==> config.mk <==
export PLATFORM = asap7
export DESIGN_NAME = fetch_unit
export DESIGN_NICKNAME = d
export VERILOG_FILES = /design/src/rtl/fetch_unit_pkg.sv /design/src/rtl/fetch_unit_npc_gen.sv /design/src/rtl/fetch_unit.sv
export SDC_FILE = /design/constraint.sdc
export NUM_CORES = 1
export LEC_CHECK = 0
export BUFFER_PORTS_ARGS = -buffer_cell BUFx2_ASAP7_75t_R
export CORE_AREA = 3 3 19 35
export CORNER = TC
export CTS_BUF_LIST = BUFx4_ASAP7_75t_R
export CTS_CLUSTER_SIZE = 16
export DETAILED_ROUTE_END_ITERATION = 10
export DIE_AREA = 0 0 22 38
export PLACE_DENSITY = 0.54
export SLEW_MARGIN = 10
export SYNTH_ARGS = -nofsm -noshare
export SYNTH_HDL_FRONTEND = slang
export SYNTH_HIERARCHICAL = 1
export SYNTH_MINIMUM_KEEP_SIZE = 0
export SYNTH_SLANG_ARGS = --single-unit
==> constraint.sdc <==
# times in ps, capacitances in fF
create_clock -name clk -period 571 [get_ports clk]
set_clock_uncertainty 10 [all_clocks]
set_input_delay 28.55 -clock clk [delete_from_list [all_inputs] [get_ports clk]]
set_output_delay 28.55 -clock clk [all_outputs]
set_load 10 [all_outputs]
==> src/rtl/fetch_unit_pkg.sv <==
// -----------------------------------------------------------------------------
// fetch_unit_pkg
// Shared definitions for the instruction-fetch stage:
//   - NPC_* next-PC operation codes (same values as ctrl_encode_def.v)
//   - INSTR_NOP, the word shown in IF/ID when it holds no real instruction
//   - 2-bit fetch FSM state encoding
//   - ifid_t, the IF/ID pipeline register layout
// -----------------------------------------------------------------------------
package fetch_unit_pkg;

    localparam logic [2:0] NPC_PLUS4  = 3'b000;
    localparam logic [2:0] NPC_BRANCH = 3'b001;
    localparam logic [2:0] NPC_JUMP   = 3'b010;
    localparam logic [2:0] NPC_JALR   = 3'b100;

    localparam logic [31:0] INSTR_NOP = 32'h0000_0013;

    localparam logic [1:0] ST_FETCH   = 2'd0;
    localparam logic [1:0] ST_WAIT    = 2'd1;
    localparam logic [1:0] ST_DISCARD = 2'd2;
    localparam logic [1:0] ST_HOLD    = 2'd3;

    typedef struct packed {
        logic [31:0] pc;
        logic [31:0] instr;
        logic        valid;
    } ifid_t;

    // JALR targets always have bit 0 cleared.
    function automatic logic [31:0] jalr_target(input logic [31:0] alu_result);
        return alu_result & ~32'h1;
    endfunction

endpackage

==> src/rtl/fetch_unit_npc_gen.sv <==
// -----------------------------------------------------------------------------
// npc_gen
// Combinational next-PC decode. Reports whether the presented NPC operation
// redirects the fetch stream and, if so, where to. Stall gating is left to the
// caller so this block stays a pure function of the hazard-unit outputs.
// Ports:
//   npc_op_i       next-PC operation (NPC_* code)
//   npc_imm_i      branch/JAL offset
//   base_pc_i      PC the offset is added to
//   alu_result_i   JALR target from EX
//   redirect_o     operation is anything other than PC+4
//   target_o       redirect destination
// -----------------------------------------------------------------------------
module npc_gen
    import fetch_unit_pkg::*;
(
    input  logic [2:0]  npc_op_i,
    input  logic [31:0] npc_imm_i,
    input  logic [31:0] base_pc_i,
    input  logic [31:0] alu_result_i,
    output logic        redirect_o,
    output logic [31:0] target_o
);

    always_comb begin
        redirect_o = (npc_op_i != NPC_PLUS4);
        if (npc_op_i == NPC_JALR) begin
            target_o = jalr_target(alu_result_i);
        end else begin
            // Branch and JAL share the PC-relative adder; wraps mod 2^32.
            target_o = base_pc_i + npc_imm_i;
        end
    end

endmodule

==> src/rtl/fetch_unit.sv <==
// -----------------------------------------------------------------------------
// fetch_unit
// Instruction-fetch stage: PC register, next-PC selection, single-outstanding
// instruction-memory handshake, one-entry skid buffer and the IF/ID register.
// Ports:
//   clk, rst                 clock, synchronous active-high reset
//   stall_IF, flush_ID       hazard-unit hold / squash of IF/ID
//   NPCOp, NPCImm, base_PC   next-PC operation and PC-relative operands
//   alu_result_EX            JALR target
//   imem_req/addr/ready      fetch request channel (addr is the PC register)
//   imem_rvalid/rdata        fetch response channel, in order
//   PC_ID, instr_ID, valid_ID  IF/ID contents handed to decode
//   fetch_busy               IF/ID took a bubble for lack of a response
// -----------------------------------------------------------------------------
module fetch_unit
    import fetch_unit_pkg::*;
#(
    parameter logic [31:0] RESET_PC = 32'h0000_0000
) (
    input  logic        clk,
    input  logic        rst,
    input  logic        stall_IF,
    input  logic        flush_ID,
    input  logic [2:0]  NPCOp,
    input  logic [31:0] NPCImm,
    input  logic [31:0] base_PC,
    input  logic [31:0] alu_result_EX,
    output logic        imem_req,
    output logic [31:0] imem_addr,
    input  logic        imem_ready,
    input  logic        imem_rvalid,
    input  logic [31:0] imem_rdata,
    output logic [31:0] PC_ID,
    output logic [31:0] instr_ID,
    output logic        valid_ID,
    output logic        fetch_busy
);

    logic        npc_redirect;
    logic [31:0] npc_target;
    logic        redirect;

    npc_gen u_npc_gen (
        .npc_op_i     (NPCOp),
        .npc_imm_i    (NPCImm),
        .base_pc_i    (base_PC),
        .alu_result_i (alu_result_EX),
        .redirect_o   (npc_redirect),
        .target_o     (npc_target)
    );

    // A redirect presented under stall is ignored; the hazard unit repeats it.
    assign redirect = npc_redirect && !stall_IF;

    logic [1:0]  state_q, state_d;
    logic [31:0] pc_q, pc_d;
    logic [31:0] req_pc_q, req_pc_d;
    logic [31:0] skid_q, skid_d;
    logic        rst_pend_q, rst_pend_d;
    ifid_t       ifid_q, ifid_d;
    logic        busy_q, busy_d;

    logic        req;
    logic        load_resp;
    logic        load_skid;
    logic        outstanding;

    // A request is still in flight if we are waiting for (or discarding) a
    // response that has not shown up this cycle. Reset records this so the
    // late response is not mistaken for the first post-reset fetch.
    assign outstanding = ((state_q == ST_WAIT) || (state_q == ST_DISCARD) || rst_pend_q)
                         && !imem_rvalid;

    always_comb begin
        state_d    = state_q;
        pc_d       = pc_q;
        req_pc_d   = req_pc_q;
        skid_d     = skid_q;
        rst_pend_d = rst_pend_q;
        req        = 1'b0;
        load_resp  = 1'b0;
        load_skid  = 1'b0;

        case (state_q)
            ST_FETCH: begin
                if (rst_pend_q) begin
                    // Behaves like DISCARD until the pre-reset response drains.
                    if (imem_rvalid) begin
                        rst_pend_d = 1'b0;
                    end
                end else begin
                    req = !stall_IF && !redirect;
                end
            end
            ST_WAIT: begin
                if (imem_rvalid) begin
                    if (redirect) begin
                        state_d = ST_FETCH;
                    end else if (stall_IF) begin
                        // req_pc_q already names this word; only the data is parked.
                        skid_d  = imem_rdata;
                        state_d = ST_HOLD;
                    end else begin
                        load_resp = 1'b1;
                        req       = 1'b1;
                        state_d   = ST_FETCH;
                    end
                end else if (redirect) begin
                    state_d = ST_DISCARD;
                end
            end
            ST_DISCARD: begin
                if (imem_rvalid) begin
                    state_d = ST_FETCH;
                end
            end
            ST_HOLD: begin
                if (redirect) begin
                    state_d = ST_FETCH;
                end else if (!stall_IF) begin
                    load_skid = 1'b1;
                    state_d   = ST_FETCH;
                end
            end
            default: state_d = ST_FETCH;
        endcase

        if (req && imem_ready) begin
            req_pc_d = pc_q;
            pc_d     = pc_q + 32'd4;
            state_d  = ST_WAIT;
        end

        if (redirect) begin
            pc_d = npc_target;
        end
    end

    always_comb begin
        ifid_d = ifid_q;
        busy_d = busy_q;
        if (stall_IF) begin
            ifid_d = ifid_q;
        end else if (flush_ID) begin
            ifid_d.valid = 1'b0;
            ifid_d.instr = INSTR_NOP;
            busy_d       = 1'b0;
        end else if (load_resp) begin
            ifid_d.pc    = req_pc_q;
            ifid_d.instr = imem_rdata;
            ifid_d.valid = 1'b1;
            busy_d       = 1'b0;
        end else if (load_skid) begin
            ifid_d.pc    = req_pc_q;
            ifid_d.instr = skid_q;
            ifid_d.valid = 1'b1;
            busy_d       = 1'b0;
        end else begin
            ifid_d.valid = 1'b0;
            ifid_d.instr = INSTR_NOP;
            busy_d       = 1'b1;
        end
    end

    always_ff @(posedge clk) begin
        if (rst) begin
            state_q    <= ST_FETCH;
            pc_q       <= RESET_PC;
            rst_pend_q <= outstanding;
            ifid_q.pc    <= 32'h0;
            ifid_q.instr <= INSTR_NOP;
            ifid_q.valid <= 1'b0;
            busy_q     <= 1'b0;
        end else begin
            state_q    <= state_d;
            pc_q       <= pc_d;
            rst_pend_q <= rst_pend_d;
            ifid_q     <= ifid_d;
            busy_q     <= busy_d;
        end
    end

    // Issued-PC and skid data carry no meaning until their state uses them.
    always_ff @(posedge clk) begin
        req_pc_q <= req_pc_d;
        skid_q   <= skid_d;
    end

    assign imem_req   = req && !rst;
    assign imem_addr  = pc_q;
    assign PC_ID      = ifid_q.pc;
    assign instr_ID   = ifid_q.instr;
    assign valid_ID   = ifid_q.valid;
    assign fetch_busy = busy_q;

endmodule

==> results.yml, run 1 <==
status:
  status: "complete, no violations"
logic_synthesis:
  syn_nets: 1365
  ys_seq_area_share_pct: 31.9
  yosysMostFrequentCell: "DFFHQNx1"
  synthTopCellsByCount: "165 x DFFHQNx1, 146 x INVx1, 109 x AO21x1"
  yosysTopAreaCell: "DFFHQNx1"
  ys_seq_elements: 165
  synth_area_leaders: "DFFHQNx1 32%, AO21x1 6.3%, AND2x2 5.9%"
  synth.distinct_cells: 44
  synth_flop_cell: "DFFHQNx1"
  syn-mean-instance-area_um2: 0.123
  async_flop_share_pct: 0
  postSynthCellCount: 1227
  synth_top_area_share_pct: 31.9
  yosysWarnings: 33
  synth_area_um2: 151
die:
  start_util_pct: 29.9
  io_pins: 236
  core_um2: 503
  design.die.area_um2: 836
  fp.dieH_um: 38
  die_x_um: 22
  rows: 117
place:
  dp.final_hpwl_mm: 3.58
  io_buffers: 234
  placed_cells: 1637
  place_congestion: 0.566
  placed_area_um2: 170
timing:
  max_slew.worst_pin.slew_ps: 223
  max_freq_ghz: 2.78
  min_period_over_period_pct: 63.1
  setup_viol: 0
  rsz0062_at_grt: "no"
  slew-limit-headroom_pct: 30.4
  slew_viol_final: 0
  fin_tns_setup_ps: 0
  hold_viol: 0
  fin_crit_ps: 360
worst_setup_path:
  worstPathArrival_ps: 322
  crit_type: "flip-flop to output port"
  crit_path_start_kind: "flip-flop"
  cp_max_fo: 9
  critPathRequiredTime_ps: 532
  path_delay_family: "buffers and inverters"
  cp_cell_sequence: "INVx1 -> AO21x1 -> AND4x1 -> BUFx2"
  cp-end-kind: "output port"
  cpPeakStageDelay_ps: 67
  slowest_stage: "DFFHQNx1"
  critPathBufInv: 2
route:
  wl_m2_mm: 1.48
  drt_iter0_markers: 191
  first_pass_iters: 4
  vias: 11800
  drcViolationCount: 0
  viasPerCell: 6.65
  drtAntennaViolNets: 0
  wl_m4_um: 601
  drt-total-wl_mm: 4.44
  m3_length_mm: 2.19
  post_drt_wl_per_cell_um: 2.50
pwr:
  seqPwrFrac_pct: 46.9
  switchingPower_mw: 0.307
  ir_drop_mv: 2.24
  power_density_nw_per_um2: 5170
  swShare_pct: 32.8
  p_int_mw: 0.630
  power_frac_clock_pct: 21.1
  comb_power_share_pct: 32.0
  leakagePower_nw: 157
global_route:
  grt.overflow.total: 0
  grt_max_degree: 65
  track_usage_pct: 6.23
  grt_pass1_wl_mm: 6.44
  grt_pass1_vias: 11200
cells_and_area:
  final_cell_count_no_fill: 1779
  drive_gt1_share_pct: 47.2
  final_area_um2: 182
  finalNetCount: 1670
  area_delta_synth_final_pct: 20.4
  num_antenna_cells: 0
  post-route-util_pct: 36.1
clocking:
  htreeDepth: 4
  cts_max_path_buffers: 2
  clkLatencyLatePin_ps: 82
  cts_root_buf: "BUFx4"
  cts_setup_buffers: 0
  cts_tree: "done"
  path_clk_slew_ps: 32
  cts_buffers: 17
  clock-sinks: 165
job:
  drv_cap: 0
min_path:
  min_path_type: "primary input to flip-flop"
flip-flops by register name, indices dropped and copies added (netlist names):
signal      count
PC_ID          32
fetch_busy      1
imem_addr      32
instr_ID       32
req_pc_q       32
rst_pend_q      1
skid_q         32
state_q         2
valid_ID        1
power groups by stage:
stage                     logic (mW)  registers, mW  clock network, mW
after floorplan                0.227          0.451                  0
after global placement         0.276          0.455                  0
after detailed placement       0.278          0.455                  0
after CTS                      0.302          0.440              0.203
after global routing           0.315          0.443              0.212
final                          0.300          0.440              0.198
layer usage:
layer | part of all wire, % | global-route usage, % | up-vias
M7 | 0 | 0 | -
M5 | 3.8 | 1.99 | 0
M1 | - | - | 4803
M6 | 0 | 0 | 0
M4 | 14 | 3.96 | 96
M3 | 49 | 13.3 | 589
M2 | 33 | 11.0 | 6342
tightest hold or removal path, delay by kind of cell:
| kind | cells | cell delay (ps) |
|---|---|---|
| AOI/OAI and AO/OA | 2 | 39 |
| buffers and inverters | 1 | 15 |
| and+or+nand+nor | 2 | 34 |
layout make-up:
| cell class | count | area (um2) |
|---|---|---|
| Timing Repair Buffer | 357 | 26.3 |
| Clock buffer | 18 | 1.84 |
| Tap cell | 234 | 6.82 |
| Multi-Input combinational cell | 845 | 90.7 |
| Sequential cell | 165 | 48.1 |
| Fill cell | 2602 | 322 |
| Inverter | 146 | 6.40 |
| Clock inverter | 14 | 1.31 |
what timing repair did:
item	4_1_cts	5_1_grt
endpoints found under the hold margin	73	3
hold buffers	107	3
gates resized for setup	0	0
through the flow:
stage / total power, mW / setup WS, ps / hold WS (ps)
after floorplan: 0.677 / 193 / 26.8
after global placement: 0.731 / 145 / 43.2
after detailed placement: 0.733 / 144 / 43.4
after CTS: 0.945 / 201 / 0.287
after global routing: 0.970 / 188 / 0.129
final: 0.938 / 211 / 5.86
cells in the final DEF (no fill, tap or decap), types with 8 or more instances in the layout:
master / instances
AND4x1: 19
AO221x1: 12
OA211x2: 48
BUFx3: 11
AO21x1: 109
OR4x1: 17
OR2x2: 23
AO32x1: 16
INVx2: 8
AOI21x1: 13
OA21x2: 68
INVx1: 145
BUFx4: 18
XOR2x2: 47
MAJx2: 26
OR3x1: 30
BUFx2: 344
AOI22x1: 30
NAND2x1: 80
NOR2x1: 78
XNOR2x2: 10
AND2x2: 102
AND3x1: 33
AO22x1: 33
NOR3x1: 11
DFFHQNx1: 165
worst paths after layout:
| check | from | to | slack [ps] | depth (start not counted) |
|---|---|---|---|---|
| setup / recovery | state_q[0]$_SDFFE_PP0P_ | imem_req | 211 | 4 |
| hold / removal | alu_result_EX[9] | imem_addr[9]$_SDFFE_PP0P_ | 6 | 5 |
| setup reg to reg | imem_addr[2]$_SDFFE_PP0P_ | imem_addr[21]$_SDFFE_PP0P_ | 222 | 5 |
| hold reg to reg | valid_ID$_SDFFE_PP0N_ | valid_ID$_SDFFE_PP0N_ | 43 | 1 |
cell families after synthesis:
logic type | count (synthesis) | synth area share [%]
AND/OR/NAND/NOR | 400 | 24.3
AO/OA/AOI/OAI | 356 | 26.8
buffers and inverters | 217 | 7.89
flip-flops | 165 | 31.9
XOR/XNOR | 62 | 6.65
adder cells (fa/ha/maj) | 27 | 2.40
(Power assumes the default switching activity.)
==> run 2: changes to the inputs <==
PLACE_DENSITY = 0.56   (was 0.54)
clock period = 305 ps   (was 571 ps; I/O delays follow)
==> run 2 against run 1 <==
- the flow now finishes with violations (negative setup slack)
- clock power increased by 98%
- utilization grew 4.1 points
- final cell count grew 13%
- first-iteration DRC count increased by 34%
- routed wire length grew 3.9%
- combinational power rose by 120%
- register-to-register slack worse by 220 ps
- critical endpoint unchanged
==> results.yml, run 2 (synthesized netlist as in run 1, its figures left out) <==
clocking:
  htreeDepth: 4
  cts_max_path_buffers: 2
  clkLatencyLatePin_ps: 81
  cts_buffers: 17
  cts_tree: "done"
  clock-sinks: 165
  cts_root_buf: "BUFx4"
  path_clk_slew_ps: 31
place:
  place_congestion: 0.641
  placed_cells: 1784
  pre_cts_ws_ps: -86.4
  io_buffers: 234
  placed_area_um2: 184
  dp.final_hpwl_mm: 3.81
global_route:
  grt.overflow.total: 0
  grt_pass1_vias: 12400
  grt_max_degree: 45
  track_usage_pct: 6.51
  grt_pass1_wl_mm: 6.81
worst_setup_path:
  r2r_cells: 6
  cp_max_fo: 5
  crit_type: "flip-flop to output port"
  worstPathArrival_ps: 286
  cp_common_cell: "BUFx6f"
  slowest_stage: "DFFHQNx1"
  critPathRequiredTime_ps: 280
  cp_cell_sequence: "AND2x2 -> AO21x1 -> BUFx6f -> AND4x1 -> BUFx6f"
  crit_path_start_kind: "flip-flop"
  cp-end-kind: "output port"
  reg2reg_slack_ps: 4
  cpPeakStageDelay_ps: 71
route:
  viasPerCell: 6.35
  drt_iter0_markers: 255
  drtAntennaViolNets: 0
  drcViolationCount: 0
  vias: 12700
  drt-total-wl_mm: 4.62
  post_drt_wl_per_cell_um: 2.30
  first_pass_iters: 4
cells_and_area:
  final_cell_count_no_fill: 2005
  layout_commonest_cell: "BUFx2"
  finalNetCount: 1896
  num_antenna_cells: 0
  final_area_um2: 202
  final.fill_count: 2583
  layout_common_cells: "412 x BUFx2, 165 x DFFHQNx1, 150 x BUFx3, 144 x INVx1, 109 x AO21x1"
  drive_gt1_share_pct: 54.1
  post-route-util_pct: 40.1
  area_delta_synth_final_pct: 34.0
die:
  core_um2: 503
  start_util_pct: 29.9
  fp.dieH_um: 38
  rows: 117
  die_x_um: 22
  design.die.area_um2: 836
  io_pins: 236
timing:
  slew-limit-headroom_pct: 51.2
  min_period_over_period_pct: 102
  fin_crit_ps: 311
  setup_viol: 1
  max_slew.worst_pin.slew_ps: 156
  setup_ws_ps: -6.44
  slew_viol_final: 0
  rsz0062_at_grt: "yes"
  max_freq_ghz: 3.21
  hold_viol: 0
  hold_slack_ps: 7.69
  fin_tns_setup_ps: -6.44
pwr:
  leakagePower_nw: 186
  power_density_nw_per_um2: 9200
  ir_drop_mv: 3.90
  total_power_mw: 1.86
status:
  violations: "negative setup slack"
  status: "finished, violations left"
min_path:
  min_path_type: "primary input to flip-flop"
  min_path_cells: 5
job:
  drv_cap: 0
-- run 2: cell types whose count changed in the layout (fill, tap and decap cells not counted), sizes merged --
cell / change
INV: +1
BUF: +225
-- run 2: final timing paths --
path / from / to
hold / removal: alu_result_EX[26] / imem_addr[26]$_SDFFE_PP0P_
hold reg to reg: valid_ID$_SDFFE_PP0N_ / valid_ID$_SDFFE_PP0N_
setup reg to reg: imem_addr[4]$_SDFFE_PP0P_ / imem_addr[25]$_SDFFE_PP0P_
setup / recovery: state_q[0]$_SDFFE_PP0P_ / imem_req
-- run 2: report_power, final --
group / switching, mW / internal (mW)
Clock: 0.263 / 0.129
Sequential: 0.0601 / 0.758
Combinational: 0.288 / 0.359
-- run 2: layer usage --
layer / vias up / wire length [um] / global-route usage, %
M1: 5256 / - / -
M2: 6740 / 1450 / 10.9
M3: 606 / 2350 / 14.2
M4: 127 / 591 / 4.07
M5: 6 / 210 / 2.36
M6: 2 / 0 / 0
M7: - / 10 / 0.119
-- run 2: what timing repair did --
action                                 4_1_cts  5_1_grt
hold buffers                               176        3
setup buffers                                3        6
resized for setup                            5       11
endpoints found under the hold margin      100        3
cloned                                       0        1
pin swaps                                    2        1
setup endpoints to repair                    1       18
-- run 2: critical path: cells and delay by family, from the launching register on --
| kind | cells | cell delay, ps |
|---|---|---|
| flops | 1 | 71 |
| compound gates | 1 | 23 |
| simple gates | 2 | 64 |
| buf+inv | 2 | 47 |
-- run 2: area by class of cell --
class                           instances  area (um2)  share of cell area (%)
Multi-Input combinational cell        845        90.9                    45.0
Clock inverter                         15        1.72                   0.852
Tap cell                              234        6.82                    3.38
Sequential cell                       165        48.1                    23.8
Timing Repair Buffer                  583        46.3                    22.9
Inverter                              146        6.42                    3.18
Clock buffer                           17        1.74                   0.859
==> run 3: changes to the inputs <==
CORE_AREA = 3 3 18.8 34.7   (was 3 3 19 35)
DIE_AREA = 0 0 21.8 37.7   (was 0 0 22 38)
PLACE_DENSITY = 0.5   (was 0.56)
SYNTH_HIERARCHICAL = unset   (was 1)
SYNTH_MINIMUM_KEEP_SIZE = unset   (was 0)
==> run 3 against run 2 <==
- routed wire length fell by 2.4%
- via count fell by 0.68%
- die area fell by 1.7%
- first-iteration DRC count fell by 16%
- the flow still finishes with violations (negative setup slack)
- count of clock-buffer cells in the layout rose by 12
- utilization rose by 2.2 points
- synthesized area fell by 2.4%
- critical endpoint is now imem_addr[31]$_SDFFE_PP0P_
==> results.yml, run 3 <==
status:
  status: "finished, violations left"
  violations: "negative setup slack"
clocking:
  clkLatencyLatePin_ps: 92
  cts_buffers: 25
  cts_max_path_buffers: 3
  clock-sinks: 165
  cts_root_buf: "BUFx4"
  cts_tree: "done"
  path_clk_slew_ps: 26
  htreeDepth: 4
timing:
  max_slew.worst_pin.slew_ps: 169
  setup_viol: 25
  rsz0062_at_grt: "yes"
  min_period_over_period_pct: 142
  hold_slack_ps: 8.62
  setup_ws_ps: -129
  slew_viol_final: 0
  max_freq_ghz: 2.30
  hold_viol: 0
  fin_crit_ps: 434
  fin_tns_setup_ps: -1161
  slew-limit-headroom_pct: 47.3
pwr:
  power_frac_clock_pct: 21.0
  power_density_nw_per_um2: 8810
  swShare_pct: 29.6
  p_int_mw: 1.30
  leakagePower_nw: 198
  switchingPower_mw: 0.545
  ir_drop_mv: 5.01
  comb_power_share_pct: 35.3
  seqPwrFrac_pct: 43.8
logic_synthesis:
  synth.distinct_cells: 34
  async_flop_share_pct: 0
  syn-mean-instance-area_um2: 0.125
  yosysTopAreaCell: "DFFHQNx1"
  ys_seq_elements: 165
  postSynthCellCount: 1180
  ys_seq_area_share_pct: 32.7
  synth_top_area_share_pct: 32.7
  synth_area_leaders: "DFFHQNx1 33%, AO21x1 6.1%, OA211x2 5.2%"
  synthTopCellsByCount: "165 x DFFHQNx1, 139 x INVx1, 103 x AO21x1"
  synth_flop_cell: "DFFHQNx1"
  synth_area_um2: 147
  yosysWarnings: 1
  syn_nets: 1318
  yosysMostFrequentCell: "DFFHQNx1"
min_path:
  whs_endpoint: "req_pc_q[22]$_DFFE_PP_"
  min_path_type: "primary input to flip-flop"
  hold_path.startpoint: "imem_ready"
  min_path_cells: 6
die:
  rows: 116
  core_um2: 494
  design.die.area_um2: 822
  start_util_pct: 29.8
  io_pins: 236
  fp.dieH_um: 37.7
  die_x_um: 21.8
route:
  first_pass_iters: 4
  drcViolationCount: 0
  drt-total-wl_mm: 4.51
  drtAntennaViolNets: 0
  post_drt_wl_per_cell_um: 2.16
  drt_iter0_markers: 213
  viasPerCell: 6.06
  vias: 12700
place:
  place_congestion: 0.544
  io_buffers: 234
  dp.final_hpwl_mm: 3.67
  pre_cts_ws_ps: -151
cells_and_area:
  multi_input_area_um2: 88.5
  num_antenna_cells: 0
  final.fill_count: 2624
  register_area_um2: 48.1
  drive_gt1_share_pct: 58.1
  layout_common_cells: "495 x BUFx2, 187 x BUFx3, 165 x DFFHQNx1, 137 x INVx1, 103 x AO21x1"
  layout_commonest_cell: "BUFx2"
  area_delta_synth_final_pct: 42.1
  finalNetCount: 1987
worst_setup_path:
  critPathRequiredTime_ps: 384
  r2r_cells: 9
  slowest_stage: "DFFHQNx1"
  crit_type: "flip-flop to flip-flop"
  cp_cell_sequence: "OR4x1 -> OR5x1 -> OR4x1 -> OR4x1 -> OR4x1 -> OR4x1 -> OR4x1 -> AO221x1 -> OA211x2"
  reg2reg_from: "imem_addr[3]$_SDFFE_PP0P_"
  cp-end-kind: "flip-flop"
  crit_path_start_kind: "flip-flop"
  cpPeakStageDelay_ps: 55
  cp_max_fo: 4
  worstPathArrival_ps: 514
  path_delay_family: "simple AND/OR/NAND/NOR gates"
  rr_endpoint: "imem_addr[31]$_SDFFE_PP0P_"
  cp_common_cell: "OR4x1"
  reg2reg_slack_ps: -129
  critPathBufInv: 0
global_route:
  grt.overflow.total: 0
  track_usage_pct: 6.48
  grt_pass1_wl_mm: 6.76
  grt_max_degree: 41
  grt_pass1_vias: 12300
job:
  drv_cap: 0
==> run 3: worst max-delay path by stage <==
stage,slack (ps),cells after the start,to,start
global placement,-149,9,imem_addr[31]$_SDFFE_PP0P_,imem_addr[5]$_SDFFE_PP0P_
detailed placement,-151,9,imem_addr[31]$_SDFFE_PP0P_,imem_addr[5]$_SDFFE_PP0P_
floorplan,-189,9,imem_addr[31]$_SDFFE_PP0P_,imem_addr[4]$_SDFFE_PP0P_
finish,-129,9,imem_addr[31]$_SDFFE_PP0P_,imem_addr[3]$_SDFFE_PP0P_
CTS,-136,9,imem_addr[31]$_SDFFE_PP0P_,imem_addr[5]$_SDFFE_PP0P_
global route,-137,9,imem_addr[31]$_SDFFE_PP0P_,imem_addr[5]$_SDFFE_PP0P_
==> run 3: logic make-up after synthesis <==
kind of cell    after synthesis  synth area share [%]
compound gates              358                  28.2
simple gates                358                  21.8
buf+inv                     204                  7.36
flops                       165                  32.7
xor+xnor                     71                  7.74
fa+ha+maj                    24                  2.19
==> run 3: what timing repair did <==
item | CTS | global route
setup endpoints to repair | 26 | 36
cloned | 1 | 1
resized for setup | 18 | 8
setup buffers | 10 | 5
hold endpoints to repair | 122 | 0
hold buffers | 262 | 0
pin swaps | 28 | 19
==> run 3: cell type report <==
class,instances,share of cell area [%]
Tap cell,232,3.24
Clock inverter,3,0.0837
Multi-Input combinational cell,811,42.4
Inverter,139,2.92
Clock buffer,29,1.42
Sequential cell,165,23.0
Timing Repair Buffer,707,26.9
==> run 3: tightest hold or removal path, delay by kind of cell <==
family	cells	cell delay, ps
buffers and inverters	4	77
AOI/OAI and AO/OA	1	22
and+or+nand+nor	1	13
==> run 3: per-layer routing <==
metal,GRT usage (%),vias to the layer above,wire (um)
M1,-,5398,-
M7,0,-,0
M6,0,0,0
M3,14.4,464,2340
M5,1.58,0,121
M4,3.46,102,483
M2,11.8,6686,1560
==> run 3: metrics by stage <==
step	instances	utilization (%)	cell area, um2	power [mW]
CTS	2080	42.1	208	1.86
global route	2086	42.3	209	1.91
detailed placement	1776	37.3	184	1.40
floorplan	1180	-	148	1.23
global placement	1776	37.3	184	1.40
finish	2086	42.3	209	1.84
==> run 3: power groups by stage <==
stage	Combinational, mW	Clock [mW]	Sequential (mW)
floorplan	0.398	0	0.833
finish	0.649	0.387	0.806
global placement	0.568	0	0.832
detailed placement	0.571	0	0.833
CTS	0.651	0.400	0.806
global route	0.679	0.419	0.810
